File: config.mk
export PLATFORM = asap7
export DESIGN_NAME = i2s_rx
export DESIGN_NICKNAME = d
export VERILOG_FILES = /design/src/rtl/i2s_rx_pkg.sv /design/src/rtl/i2s_sync.sv /design/src/rtl/i2s_rx.sv
export SDC_FILE = /design/constraint.sdc
export NUM_CORES = 1
export LEC_CHECK = 0
export BUFFER_PORTS_ARGS = -buffer_cell BUFx4_ASAP7_75t_R
export CORE_MARGIN = 1.5
export CORE_UTILIZATION = 55
export CORNER = WC
export CTS_BUF_LIST = BUFx4_ASAP7_75t_R BUFx8_ASAP7_75t_R
export DETAILED_ROUTE_END_ITERATION = 10
export GPL_TIMING_DRIVEN = 0
export PLACE_DENSITY = 0.77
export SYNTH_ARGS = -nofsm -noshare
export SYNTH_HDL_FRONTEND = slang
export SYNTH_SLANG_ARGS = --single-unit
export TNS_END_PERCENT = 20
File: constraint.sdc
# times in ps, capacitances in fF
create_clock -name mck -period 480 [get_ports mck]
set_clock_uncertainty 5 [all_clocks]
set_input_delay 48 -clock mck [delete_from_list [all_inputs] [get_ports mck]]
set_output_delay 48 -clock mck [all_outputs]
set_load 3 [all_outputs]
File: src/rtl/i2s_rx_pkg.sv
// Shared I2S receiver definitions: FSM state encoding, default word and slot widths.
// Latency: none, declarations only.
// Backpressure: not applicable.
package i2s_rx_pkg;

   // Receiver framing states.
   typedef enum logic [1:0] {
      I2S_SYNC  = 2'd0,
      I2S_LEFT  = 2'd1,
      I2S_RIGHT = 2'd2
   } i2s_state_t;

   // Defaults shared with the clock divider that generates bck/lrck (64*fs framing).
   localparam int DEF_DATA_BITS = 24;
   localparam int DEF_SLOT_BITS = 32;

   // Bit counter width; covers slot lengths up to 63.
   localparam int CNT_W = 6;

endpackage

File: src/rtl/i2s_sync.sv
// Two-flop synchronizer with a registered rising-edge detect for one mck-sampled line.
// Latency: rise pulses 3 mck cycles after the input rises; q is delayed to line up with rise.
// Backpressure: none, free-running.
module i2s_sync (
   input  logic clk,
   input  logic rst_n,
   input  logic d,
   output logic q,
   output logic rise
);

   logic s1;
   logic s2;
   logic s3;

   // Metastability chain, one extra stage so q is aligned with the registered edge pulse.
   always_ff @(posedge clk or negedge rst_n) begin
      if (!rst_n) begin
         s1   <= 1'b0;
         s2   <= 1'b0;
         s3   <= 1'b0;
         rise <= 1'b0;
      end else begin
         s1   <= d;
         s2   <= s1;
         s3   <= s2;
         rise <= s2 & ~s3;
      end
   end

   assign q = s3;

endmodule

File: src/rtl/i2s_rx.sv
// I2S (Philips framing) receiver: deserializes sdin into 24-bit left/right words in the mck domain.
// Latency: valid rises 1 mck after the bit event that sees ws fall (4 mck after the bck edge launches).
// Backpressure: valid/ready; an unconsumed pair is overwritten by the next one and sets sticky overrun.
module i2s_rx
   import i2s_rx_pkg::*;
#(
   parameter int DATA_BITS = DEF_DATA_BITS,
   parameter int SLOT_BITS = DEF_SLOT_BITS
) (
   input  logic                 mck,
   input  logic                 en,
   input  logic                 bck,
   input  logic                 lrck,
   input  logic                 sdin,
   output logic [DATA_BITS-1:0] left,
   output logic [DATA_BITS-1:0] right,
   output logic                 valid,
   input  logic                 ready,
   output logic                 overrun,
   output logic                 frame_err
);

   localparam logic [CNT_W-1:0]     SLOT_LIM = CNT_W'(SLOT_BITS);
   localparam logic [CNT_W-1:0]     DATA_LIM = CNT_W'(DATA_BITS);
   localparam logic [DATA_BITS-1:0] MSB_ONE  = {1'b1, {(DATA_BITS-1){1'b0}}};

   logic                 bit_evt;
   logic                 ws;
   logic                 sd;
   logic                 unused_bck_lvl;
   logic                 unused_ws_rise;
   logic                 unused_sd_rise;

   i2s_state_t           state;
   i2s_state_t           state_nxt;
   logic [CNT_W-1:0]     bitcnt;
   logic [CNT_W-1:0]     bitcnt_nxt;
   logic                 ws_prev;
   logic [DATA_BITS-1:0] shift_l;
   logic [DATA_BITS-1:0] shift_r;
   logic [DATA_BITS-1:0] bit_mask;

   logic                 wr_l;
   logic                 wr_r;
   logic                 clr_l;
   logic                 clr_r;
   logic                 commit;
   logic                 err;

   // Identical synchronizers keep bck, lrck and sdin aligned to each other.
   i2s_sync u_sync_bck (
      .clk   (mck),
      .rst_n (en),
      .d     (bck),
      .q     (unused_bck_lvl),
      .rise  (bit_evt)
   );

   i2s_sync u_sync_ws (
      .clk   (mck),
      .rst_n (en),
      .d     (lrck),
      .q     (ws),
      .rise  (unused_ws_rise)
   );

   i2s_sync u_sync_sd (
      .clk   (mck),
      .rst_n (en),
      .d     (sdin),
      .q     (sd),
      .rise  (unused_sd_rise)
   );

   // Writing bit bitcnt at position DATA_BITS-1-bitcnt is an MSB-first shift that is already
   // left-justified, so a short slot leaves its unfilled LSBs at zero with no fix-up at commit.
   assign bit_mask = MSB_ONE >> bitcnt;

   // FSM state and bit counter registers.
   always_ff @(posedge mck or negedge en) begin
      if (!en) begin
         state  <= I2S_SYNC;
         bitcnt <= '0;
      end else begin
         state  <= state_nxt;
         bitcnt <= bitcnt_nxt;
      end
   end

   // Next-state and datapath strobes, evaluated only on bit events.
   always_comb begin
      state_nxt  = state;
      bitcnt_nxt = bitcnt;
      wr_l       = 1'b0;
      wr_r       = 1'b0;
      clr_l      = 1'b0;
      clr_r      = 1'b0;
      commit     = 1'b0;
      err        = 1'b0;
      if (bit_evt) begin
         case (state)
            I2S_SYNC: begin
               // Only a ws fall marks a left-slot start; anything else is mid-frame.
               if (ws_prev && !ws) begin
                  state_nxt  = I2S_LEFT;
                  bitcnt_nxt = '0;
                  clr_l      = 1'b1;
               end
            end
            I2S_LEFT: begin
               if (!ws_prev && ws) begin
                  state_nxt  = I2S_RIGHT;
                  bitcnt_nxt = '0;
                  clr_r      = 1'b1;
               end else if (bitcnt >= SLOT_LIM) begin
                  err        = 1'b1;
                  state_nxt  = I2S_SYNC;
                  bitcnt_nxt = '0;
                  clr_l      = 1'b1;
                  clr_r      = 1'b1;
               end else begin
                  bitcnt_nxt = bitcnt + 1'b1;
                  wr_l       = (bitcnt < DATA_LIM);
               end
            end
            I2S_RIGHT: begin
               if (ws_prev && !ws) begin
                  commit     = 1'b1;
                  state_nxt  = I2S_LEFT;
                  bitcnt_nxt = '0;
                  clr_l      = 1'b1;
               end else if (bitcnt >= SLOT_LIM) begin
                  err        = 1'b1;
                  state_nxt  = I2S_SYNC;
                  bitcnt_nxt = '0;
                  clr_l      = 1'b1;
                  clr_r      = 1'b1;
               end else begin
                  bitcnt_nxt = bitcnt + 1'b1;
                  wr_r       = (bitcnt < DATA_LIM);
               end
            end
            default: begin
               state_nxt  = I2S_SYNC;
               bitcnt_nxt = '0;
            end
         endcase
      end
   end

   // Shift registers, word-select history, output pair and handshake flags.
   always_ff @(posedge mck or negedge en) begin
      if (!en) begin
         ws_prev   <= 1'b0;
         shift_l   <= '0;
         shift_r   <= '0;
         left      <= '0;
         right     <= '0;
         valid     <= 1'b0;
         overrun   <= 1'b0;
         frame_err <= 1'b0;
      end else begin
         if (bit_evt) begin
            ws_prev <= ws;
         end
         if (clr_l) begin
            shift_l <= '0;
         end else if (wr_l && sd) begin
            shift_l <= shift_l | bit_mask;
         end
         if (clr_r) begin
            shift_r <= '0;
         end else if (wr_r && sd) begin
            shift_r <= shift_r | bit_mask;
         end
         // A commit wins over an accept in the same cycle; the new pair stays valid.
         if (commit) begin
            left  <= shift_l;
            right <= shift_r;
            valid <= 1'b1;
            if (valid && !ready) begin
               overrun <= 1'b1;
            end
         end else if (valid && ready) begin
            valid <= 1'b0;
         end
         frame_err <= err;
      end
   end

endmodule

Word-level counts from Yosys, hierarchy flattened
Index checks and enable logic that the tools add are counted.
{ "op_classes": {"n_lt_le_gt_ge": 2, "n_eq_ne": 3, "add_sub_neg": 1, "n_shift": 1, "reduce_logical": 15, "bitwise": 4, "n_mux": 37} }
{ "op_table": {"columns": ["cell", "count"], "rows": [
  ["two-way mux 24 bit", 4],
  ["OR 24 bit", 2],
  ["two-way mux 6 bit", 4],
  ["right shift 24 x 6 -> 24 bit, first input constant", 1],
  ["two-way mux 1 bit", 20],
  ["one-hot mux 6 bit (3 select lines)", 1],
  ["two-way mux 2 bit", 4],
  ["adder 6 x 1 -> 6 bit, second input constant", 1],
  [">= comparator 6 bit, second input constant", 1],
  ["logical AND 1 bit", 6],
  ["less-than comparator 6 x 5 -> 1 bit, second input constant", 1],
  ["one-hot mux 2 bit (3 select lines)", 1],
  ["nonzero test 2 bit", 3],
  ["one-hot mux 1 bit (2 select lines)", 2],
  ["AND reduction 2 bit", 2],
  ["zero test 1 bit", 3],
  ["one-hot mux 1 bit (3 select lines)", 1],
  ["== test 2 x 1 -> 1 bit, second input constant", 1],
  ["== test 2 bit, second input constant", 1],
  ["zero test 2 bit", 1],
  ["!= test 2 bit, second input constant", 1],
  ["bitwise AND 1 bit", 1],
  ["inverter 1 bit", 1]
]} }
{ "word_totals": {"register_bits": 118, "word_cells": 83, "inputBits": 6} }

Longest topological paths before layout
Gate-level depths: netlist of the first run.
{ "logic_depth": {"word_depth": 8, "depth_mapped": 7, "mapped_depth_nobuf": 5} }

Modules after synthesis
Synthesis of the first run repeated with hierarchy kept, for this count alone.
{ "unflattened": {"cells_unflattened": 508, "area_unflattened_um2": 79.796} }
{ "by_module_without_submodules": {"columns": ["module", "cells_each", "area_per_inst_um2", "seq_area_each_um2", "instances"], "rows": [
  ["i2s_rx", 478, 74.023, 40.941, 1],
  ["i2s_sync", 10, 1.925, 1.516, 3]
]} }

Worst setup path after synthesis of the first run
OpenSTA, ideal clock, no wires.
{ "synth_path": {"path_kind": "reg2reg", "start": "register ws_prev", "end": "register shift_l[23]", "n_path_buf": 1, "setup_ps": 34.1, "path_stages_with_launch": 7, "required_ps": 440.9, "t_arrival_ps": 379.7, "setup_slack_ps": 61.2, "path_cell_list": "DFFASRHQNx1 -> INVx2 -> OA211x2 -> AND3x1 -> BUFx3 -> AND4x1 -> OA21x2"} }
{ "synth_via": {"elab_chain_len": 7, "word_cells_on_any_way": 14} }
{ "synth_rtl": {"columns": ["item", "line", "source"], "rows": [
  ["start, declared", "i2s_rx.sv:38", "logic ws_prev;"],
  ["start signal, assigned", "i2s_rx.sv:164", "ws_prev <= ws;"],
  ["zero test 1 bit", "i2s_rx.sv:111", "if (!ws_prev && ws) begin"],
  ["logical AND 1 bit", "i2s_rx.sv:111", null],
  ["two-way mux 1 bit", "i2s_rx.sv:111", null],
  ["two-way mux 1 bit", "i2s_rx.sv:101", "case (state)"],
  ["two-way mux 1 bit", "i2s_rx.sv:100", "if (bit_evt) begin"],
  ["logical AND 1 bit", "i2s_rx.sv:168", "end else if (wr_l && sd) begin"],
  ["nonzero test 2 bit (no line)", null, null],
  ["end signal, assigned", "i2s_rx.sv:169", "shift_l <= shift_l | bit_mask;"],
  ["end, declared", "i2s_rx.sv:39", "logic [DATA_BITS-1:0] shift_l;"]
]} }
Parallel ways exist; a longest one is shown, timed or not.
A chain may end at the register's enable or synchronous reset.

Worst setup path in the final report of the first run
Same ends and word-level chain as after synthesis.

==> summary.md, run 1 <==
| Metric | Value |
|---|---|
| Fin Hold WS | `~20 ps` |
| Via density | `around 6.3` |
| DR WL/cell | `1.77 um` |
| Startpoint Class | `flop` |
| Syn avg cell area | `0.146 um2` |
| Worst path cell trace | `INVx2 > OA211x2 > AND3x1 > BUFx3 > AND4x1 > OA21x2` |
| Final WL | `~1.5 mm` |
| Dpl hpwl | `about 1.1 mm` |
| GRT Overall Usage | `0.0849` |
| CTS Buf Count | `17` |
| Fin nets | `~750` |
| Worst-margin pin slew | `about 120 ps` |
| Placement Cell Area | `approximately 92 um2` |
| Vias in the first global route | `between 5000 and 6000` |
| Critical setup path kind | `flop to flop` |
| Setup TNS Final | `0 ps` |
| Critical Path Max Stage Delay | `132 ps` |
| Worst r2r dst | `shift_l[23]` |
| Starting Density | `0.564` |
| Yosys top cell area share | `0.575` |
| Crit-path slowest cell | `DFFASRHQNx1` |
| Crit share post-route | `0.969` |
| RSZ-0062 raised after global routing | `no` |
| Core Util, Final | `0.707` |
| Post-Syn Instances | `532` |
| Routability cong. | `~0.55` |
| Type of element capturing the critical path | `flop` |
| Area growth from synthesis to layout | `25.3%` |
| Min-Delay Endpoint | `overrun` |
| IO Pins | `57` |
| Synth top area cells | `DFFASRHQNx1 (57%), OA21x2 (10%), INVx1 (6.2%), OR2x2 (5.1%), AND2x2 (3.6%)` |
| CTS clk-pin slew, worst paths | `21 ps` |
| Worst EP required | `556 ps` |
| Number of port buffers | `56` |
| Die H | `between 10 and 15 um` |
| Total grt overflow | `0` |
| Unique cell type count in the Yosys netlist | `24` |
| Crit path max-delay family | `flip-flops` |
| # H-tree levels | `4` |
| Chip width | `approximately 15 um` |
| Share of cells above drive strength 1 | `0.394` |
| Reg-to-reg setup timing slack | `approximately 15 ps` |
| Post-CTS resize count | `0` |
| Total of max-cap violations | `0` |
| Status | `complete, no violations` |
| Critical path buffer and inverter count | `2` |
| Via count | `between 5000 and 6000` |
| Antenna Nets Post-Route | `0` |
| Yosys reg bits | `around 120` |
| Drt drc | `0` |
| Synth warnings | `1` |
| Clock Latency Late Sink | `roughly 110 ps` |
| DR iter-0 viols | `158` |
| Reg2reg path depth | `6` |
| Worst hold stages | `5` |
| Place WS | `between 20 and 30 ps` |
| # setup viols final | `0` |
| Synth area leader | `DFFASRHQNx1` |
| Rel. slew slack | `0.630` |
| Arr. time, crit path | `approximately 540 ps` |
| CTS Sinks | `~120` |
| Origin of the worst min-delay path | `ready` |
| Design area | `about 100 um2` |
| Cell area after synthesis | `77.8 um2` |
| Hold crit path type | `input pin to flop` |
| CTS tree | `done` |
| First-pass GRT wire length | `between 2 and 2.5 mm` |
| Clock Path Buffers | `2` |
| Max FO, Critical Path | `10` |
| Core Area | `138 um2` |
| FF-to-FF Start | `ws_prev` |
| Row count | `between 40 and 50` |
| Pwr dens | `approximately 8000 mW/mm2` |
| Slew Limit Fails | `0` |
| Final setup margin | `approximately 15 ps` |
| FMAX | `between 2000 and 2500 MHz` |
| Die ar. | `~220 um2` |
| Post-route minimum period | `around 470 ps` |
| ANT cells | `0` |
| Pre-antenna DRT Iters | `4` |
| LEAKAGE | `~1200 nW` |
| Fin. Hold Viols | `0` |
| Sequential-to-total area share from yosys stat | `0.575` |
| CTS root buf | `BUFx4` |
| Largest net degree at the start of global routing | `39` |
| Peak VDD IR | `around 0.0040 V` |
-- cell type report --
class                   count  area [um2]
clock inverters             5       0.292
inverters                 113        5.00
flip-flops and latches    118        44.7
repair buffers             75        7.86
fillers                   742        40.4
clock buffers              24        3.91
multi-input cells         270        25.5
well taps                  86        2.51
tie cells                 118        5.16
plain buffers              30        2.49
-- metrics by stage --
step           std cells  power, mW
4_1_cts              839      0.786
2_1_floorplan        649      0.479
3_3_place_gp         791      0.576
5_1_grt              839      0.811
3_5_place_dp         794      0.582
6_report             839      0.783
-- where the power goes --
| part | switching [mW] | internal, mW | total (mW) |
|---|---|---|---|
| clock | 0.0801 | 0.123 | 0.204 |
| combinational | 0.156 | 0.151 | 0.308 |
| sequential | 0.0215 | 0.250 | 0.272 |
-- how the worst max path moves through the flow --
stage | from | to | slack, ps | cells after the start
detailed placement | ws_prev | shift_l[23] | 28 | 6
CTS | ws_prev | shift_l[23] | 22 | 6
floorplan | ws_prev | shift_l[23] | 61 | 6
finish | ws_prev | shift_l[23] | 15 | 6
global placement | ws_prev | shift_l[23] | 35 | 6
global route | ws_prev | shift_l[23] | 10 | 6
-- worst register-to-register path: stages (launching register included) --
cell,delay [ps]
DFFASRHQNx1,132
INVx2,48
OA211x2,62
AND3x1,54
BUFx3,49
AND4x1,51
OA21x2,32
-- layer usage --
| metal | vias up | GRT usage | routed length [um] |
|---|---|---|---|
| M7 | - | 0 | 0 |
| M6 | 0 | 0 | 0 |
| M5 | 0 | 0.0246 | 28 |
| M4 | 59 | 0.0272 | 142 |
| M3 | 346 | 0.176 | 779 |
| M2 | 2935 | 0.188 | 532 |
| M1 | 1975 | - | - |
-- cells by family (layout without fill, tap and decap cells) --
logic type	count (synthesis)	after routing	synth area share
AO/OA/AOI/OAI	128	128	0.165
buffers and inverters	143	247	0.0963
flip-flops	118	118	0.575
other	1	118	0.000562
AND/OR/NAND/NOR	142	142	0.163
-- Yosys cell counts (all sizes together) --
library cell,instances
AND2,32
AND3,27
AND4,16
AND5,1
AO21,32
AO32,5
AOI21,5
BUF,30
DFFASRHQN,118
INV,113
NAND2,10
NOR2,5
OA21,80
OA211,3
OAI21,3
OR2,45
OR3,5
OR5,1
TIEHI,1
-- state kept, by name (all words and copies together) (netlist names), 2 cells and up --
register	cells
left	24
right	24
shift_l	24
shift_r	24
bitcnt	6
state	2
-- cell usage in the layout (no fill, tap or decap) --
master	instances
DFFASRHQNx1	118
TIEHIx1	118
INVx1	110
OA21x2	80
BUFx4	59
OR2x2	45
BUFx2	39
AND2x2	32
AO21x1	32
AND3x1	27
BUFx8	20
AND4x1	16
NAND2x1	10
INVx2	7
OR3x1	5
NOR2x1	5
AO32x1	5
AOI21x1	5
BUFx6f	3
OA211x2	3
OAI21x1	3
BUFx3	3
BUFx16f	3
BUFx4f	1
INVx3	1
OR5x1	1
AND5x1	1
BUFx5	1
-- what timing repair did --
| action | CTS | global route |
|---|---|---|
| endpoints found under the hold margin | 56 | 0 |
| hold buffers | 16 | 0 |
| setup buffers | 0 | 0 |
| endpoints found under the setup margin | 0 | 0 |
No activity file was read; power rests on OpenSTA's default activity.
==> inputs of run 2 (changes only) <==
--- a/config.mk
+++ b/config.mk
@@ -6,14 +6,16 @@
 export NUM_CORES = 1
 export LEC_CHECK = 0
 export BUFFER_PORTS_ARGS = -buffer_cell BUFx4_ASAP7_75t_R
-export CORE_MARGIN = 1.5
+export CORE_MARGIN = 1
 export CORE_UTILIZATION = 55
 export CORNER = WC
-export CTS_BUF_LIST = BUFx4_ASAP7_75t_R BUFx8_ASAP7_75t_R
+export CTS_BUF_LIST = BUFx8_ASAP7_75t_R BUFx16f_ASAP7_75t_R
 export DETAILED_ROUTE_END_ITERATION = 10
 export GPL_TIMING_DRIVEN = 0
-export PLACE_DENSITY = 0.77
+export PLACE_DENSITY = 0.76
 export SYNTH_ARGS = -nofsm -noshare
 export SYNTH_HDL_FRONTEND = slang
+export SYNTH_HIERARCHICAL = 1
+export SYNTH_MINIMUM_KEEP_SIZE = 0
 export SYNTH_SLANG_ARGS = --single-unit
 export TNS_END_PERCENT = 20
==> summary.md, run 2 <==
| Metric | Value |
|---|---|
| Status | `complete, no violations` |
| Hold_buf cts | `15` |
| Core Area | `around 140 um2` |
| Final WL | `approximately 1.4 mm` |
| Startpoint Class | `flop` |
| Hold crit path type | `input pin to async pin` |
| Setup TNS Final | `0 ps` |
| Area growth from synthesis to layout | `27.7%` |
| Row count | `43` |
| Cell area after synthesis | `roughly 80 um2` |
| Arr. time, crit path | `approximately 500 ps` |
| Critical setup path kind | `flop to flop` |
| Type of element capturing the critical path | `flop` |
| Most frequent cells in the layout | `DFFASRHQNx1 (118), TIEHIx1 (118), OA21x2 (80)` |
| Total of max-cap violations | `0` |
| Pwr dens | `a little over 9000 mW/mm2` |
| IO Pins | `57` |
| Number of port buffers | `56` |
| Worst r2r dst | `shift_l[20]` |
| Post-CTS resize count | `0` |
| Starting Density | `0.570` |
| Slew Limit Fails | `0` |
| Post-Syn Instances | `501` |
| Rel. slew slack | `0.499` |
| FMAX | `2280 MHz` |
| First-pass GRT wire length | `approximately 2.3 mm` |
| Peak VDD IR | `approximately 0.0045 V` |
| Chip width | `14.0 um` |
| Synth warnings | `35` |
| # setup viols final | `0` |
| Via density | `approximately 6.3` |
| Fin nets | `713` |
| CTS Sinks | `approximately 120` |
| FF-to-FF Start | `state[0]` |
| GRT Overall Usage | `0.0934` |
| Total grt overflow | `0` |
| Post-route minimum period | `438 ps` |
| CTS Buf Count | `17` |
| Fin. Hold Viols | `0` |
| Syn avg cell area | `around 0.16 um2` |
| Setup bufs post-CTS | `0` |
| Clock Latency Late Sink | `about 110 ps` |
| Vias in the first global route | `4825` |
| LEAKAGE | `between 1000 and 1500 nW` |
| Die ar. | `about 190 um2` |
| DR WL/cell | `approximately 1.7 um` |
| Reg2reg path depth | `6` |
| RSZ-0062 raised after global routing | `no` |
| Largest net degree at the start of global routing | `48` |
| ANT cells | `0` |
| Crit share post-route | `0.913` |
| Drt drc | `0` |
| Worst-margin pin slew | `160 ps` |
| Routability cong. | `0.532` |
| Fin Hold WS | `between 10 and 15 ps` |
| Antenna Nets Post-Route | `0` |
| CTS clk-pin slew, worst paths | `about 17 ps` |
| Pre-antenna DRT Iters | `4` |
| CTS root buf | `BUFx8` |
| Max FO, Critical Path | `10` |
| Clock Path Buffers | `2` |
| Dpl hpwl | `roughly 980 um` |
| CTS tree | `done` |
| DR iter-0 viols | `around 130` |
| Reg-to-reg setup timing slack | `roughly 42 ps` |
| Via count | `between 5000 and 6000` |
| Die H | `14.0 um` |
| Share of cells above drive strength 1 | `0.329` |
| # H-tree levels | `4` |
| Worst EP required | `roughly 550 ps` |
## run 2: layout make-up
type | instances | area (um2)
Sequential cell | 118 | 44.7
Fill cell | 701 | 37.5
Multi-Input combinational cell | 276 | 26.9
Timing Repair Buffer | 73 | 7.70
Clock buffer | 20 | 5.83
Tie cell | 118 | 5.16
Buffer | 31 | 3.51
Inverter | 72 | 3.31
Tap cell | 86 | 2.51
Clock inverter | 12 | 0.744
## run 2: worst max path at each step
stage             start          end  slack (ps)  cells past startpoint
5_1_grt        state[0]  shift_l[10]          32                      6
3_3_place_gp   state[0]   shift_l[8]          59                      6
3_5_place_dp   state[0]  shift_l[20]          51                      6
4_1_cts        state[0]  shift_l[20]          45                      6
6_report       state[0]  shift_l[20]          42                      6
2_1_floorplan  state[0]   shift_l[4]          83                      6
## run 2: metrics by stage
stage	power [mW]	std cells	instance area, um2	setup slack, ps	utilization
CTS	0.934	806	100	45.4	0.728
global placement	0.614	757	91.8	58.6	0.666
floorplan	0.505	615	83.6	82.6	-
detailed placement	0.620	759	92.7	50.8	0.672
global route	0.958	806	100	32.5	0.728
finish	0.930	806	100	41.8	0.728
## run 2: per-layer routing
layer	GRT usage	share of wire	vias up	routed length [um]
M7	0	0	-	0
M2	0.203	0.35	2779	496
M3	0.197	0.53	317	742
M6	0	0	0	0
M5	0.0337	0.030	0	42
M4	0.0237	0.086	56	121
M1	-	-	1900	-
## run 2: critical path, stage by stage, from the launching register on
cell	delay [ps]
DFFASRHQNx1	131
INVx2	52
AND4x2	81
NAND2x2	24
BUFx6f	35
OR3x1	50
AOI21x1	20
## run 2: power by group
part	internal [mW]	switching, mW	leakage (nW)
sequential	0.269	0.0253	252
combinational	0.158	0.165	723
clock	0.208	0.104	136
total	0.635	0.294	1110
==> inputs of run 3 (changes only) <==
--- a/config.mk
+++ b/config.mk
@@ -6,6 +6,7 @@
 export NUM_CORES = 1
 export LEC_CHECK = 0
 export BUFFER_PORTS_ARGS = -buffer_cell BUFx4_ASAP7_75t_R
+export CORE_ASPECT_RATIO = 0.75
 export CORE_MARGIN = 1
 export CORE_UTILIZATION = 55
 export CORNER = WC
==> summary.md, run 3 (synthesis results as in run 2) <==
| Metric | Value |
|---|---|
| Post-route minimum period | `~440 ps` |
| Crit share post-route | `0.916` |
| Via density | `about 6.5` |
| # fillers | `a little over 700` |
| Rel. slew slack | `0.255` |
| Die ar. | `between 150 and 200 um2` |
| Placement Cell Area | `about 92 um2` |
| Fin. Hold Viols | `0` |
| Hold crit path type | `input pin to async pin` |
| Slew Limit Fails | `0` |
| DR WL/cell | `1.77 um` |
| GRT Overall Usage | `0.0921` |
| Pwr dens | `a little over 9000 mW/mm2` |
| Clock Latency Late Sink | `roughly 110 ps` |
| Post-CTS resize count | `0` |
| Final WL | `roughly 1.4 mm` |
| Drt drc | `0` |
| Hold_buf cts | `15` |
| Critical Path Max Stage Delay | `about 130 ps` |
| Total of max-cap violations | `0` |
| ANT cells | `0` |
| Clock Path Buffers | `2` |
| Fin nets | `713` |
| Worst-margin pin slew | `approximately 240 ps` |
| Starting Density | `0.556` |
| Chip width | `15.8 um` |
| Setup bufs post-CTS | `0` |
| Setup TNS Final | `0 ps` |
| Crit-path slowest cell | `DFFASRHQNx1` |
| FMAX | `roughly 2300 MHz` |
| Vias in the first global route | `roughly 4600` |
| Worst path cell trace | `INVx2 > AND2x2 > OA21x2 > OA21x2 > BUFx6f > BUFx6f > AOI21x1` |
| First-pass GRT wire length | `roughly 2.3 mm` |
| CTS root buf | `BUFx8` |
| Routability cong. | `0.549` |
| IO Pins | `57` |
| LEAKAGE | `between 1000 and 1500 nW` |
| Peak VDD IR | `between 0.004 and 0.005 V` |
| Dpl hpwl | `~1000 um` |
| Die H | `about 12 um` |
| DR iter-0 viols | `65` |
| Worst EP required | `approximately 550 ps` |
| CTS Sinks | `~120` |
| Most frequent cells in the layout | `DFFASRHQNx1 (118), TIEHIx1 (118), OA21x2 (80)` |
| Design area | `around 100 um2` |
| Core Area | `between 100 and 150 um2` |
| Startpoint Class | `flop` |
| Area growth from synthesis to layout | `27.1%` |
| Critical setup path kind | `flop to flop` |
| CTS clk-pin slew, worst paths | `roughly 17 ps` |
| Row count | `38` |
| Total grt overflow | `0` |
| Largest net degree at the start of global routing | `between 50 and 60` |
| Number of port buffers | `56` |
| Pre-antenna DRT Iters | `3` |
| Status | `complete, no violations` |
| Share of cells above drive strength 1 | `0.330` |
| # H-tree levels | `4` |
| CTS Buf Count | `17` |
| RSZ-0062 raised after global routing | `no` |
| Arr. time, crit path | `approximately 510 ps` |
| Max FO, Critical Path | `10` |
| Reg2reg path depth | `7` |
| CTS tree | `done` |
| Type of element capturing the critical path | `flop` |
| Antenna Nets Post-Route | `0` |
| Via count | `approximately 5200` |
| # setup viols final | `0` |
run 3: routing by layer:
layer	vias to the layer above	wire [um]	track usage
M6	0	0	0
M5	0	39	0.0264
M7	-	0	0
M3	304	691	0.179
M4	46	134	0.0354
M1	1898	-	-
M2	2924	540	0.215
run 3: cell type report:
cell class,count,area (um2),area share
Buffer,31,3.51,0.0352
Clock inverter,10,0.685,0.00686
Multi-Input combinational cell,276,26.9,0.269
Clock buffer,20,5.83,0.0584
Sequential cell,118,44.7,0.448
Timing Repair Buffer,73,7.58,0.0759
Inverter,72,3.31,0.0331
Tie cell,118,5.16,0.0517
Tap cell,76,2.22,0.0222
run 3: metrics by stage:
stage          hold slack (ps)  cells  utilization  setup slack, ps  power (mW)
3_3_place_gp              61.6    747        0.648             58.4       0.614
2_1_floorplan             14.8    615            -             82.6       0.505
6_report                  8.83    794        0.707             40.3       0.928
4_1_cts                   8.39    794        0.707             44.7       0.933
3_5_place_dp              61.6    749        0.653             52.4       0.619
5_1_grt                   5.21    794        0.707             30.5       0.959
run 3: power by group:
| part | total, mW | switching (mW) | internal, mW |
|---|---|---|---|
| clock | 0.311 | 0.103 | 0.208 |
| sequential | 0.294 | 0.0247 | 0.269 |
| combinational | 0.323 | 0.165 | 0.157 |
| total | 0.928 | 0.293 | 0.634 |
run 3: worst max-delay path, delay by kind of cell (launching register included):
family                 cells  cell delay (ps)
and+or+nand+nor            1               46
buffers and inverters      3              120
AOI/OAI and AO/OA          3               98
DFF                        1              126
run 3: final timing paths:
kind | from | endpoint | slack (ps)
min reg2reg | u_sync_bck/s1 | u_sync_bck/s2 | 59
max in group asynchronous | en | shift_l[0] | 342
max reg2reg | state[0] | shift_r[20] | 40
min | en | left[12] | 9
min in group mck | ready | overrun | 21
max | state[0] | shift_r[20] | 40
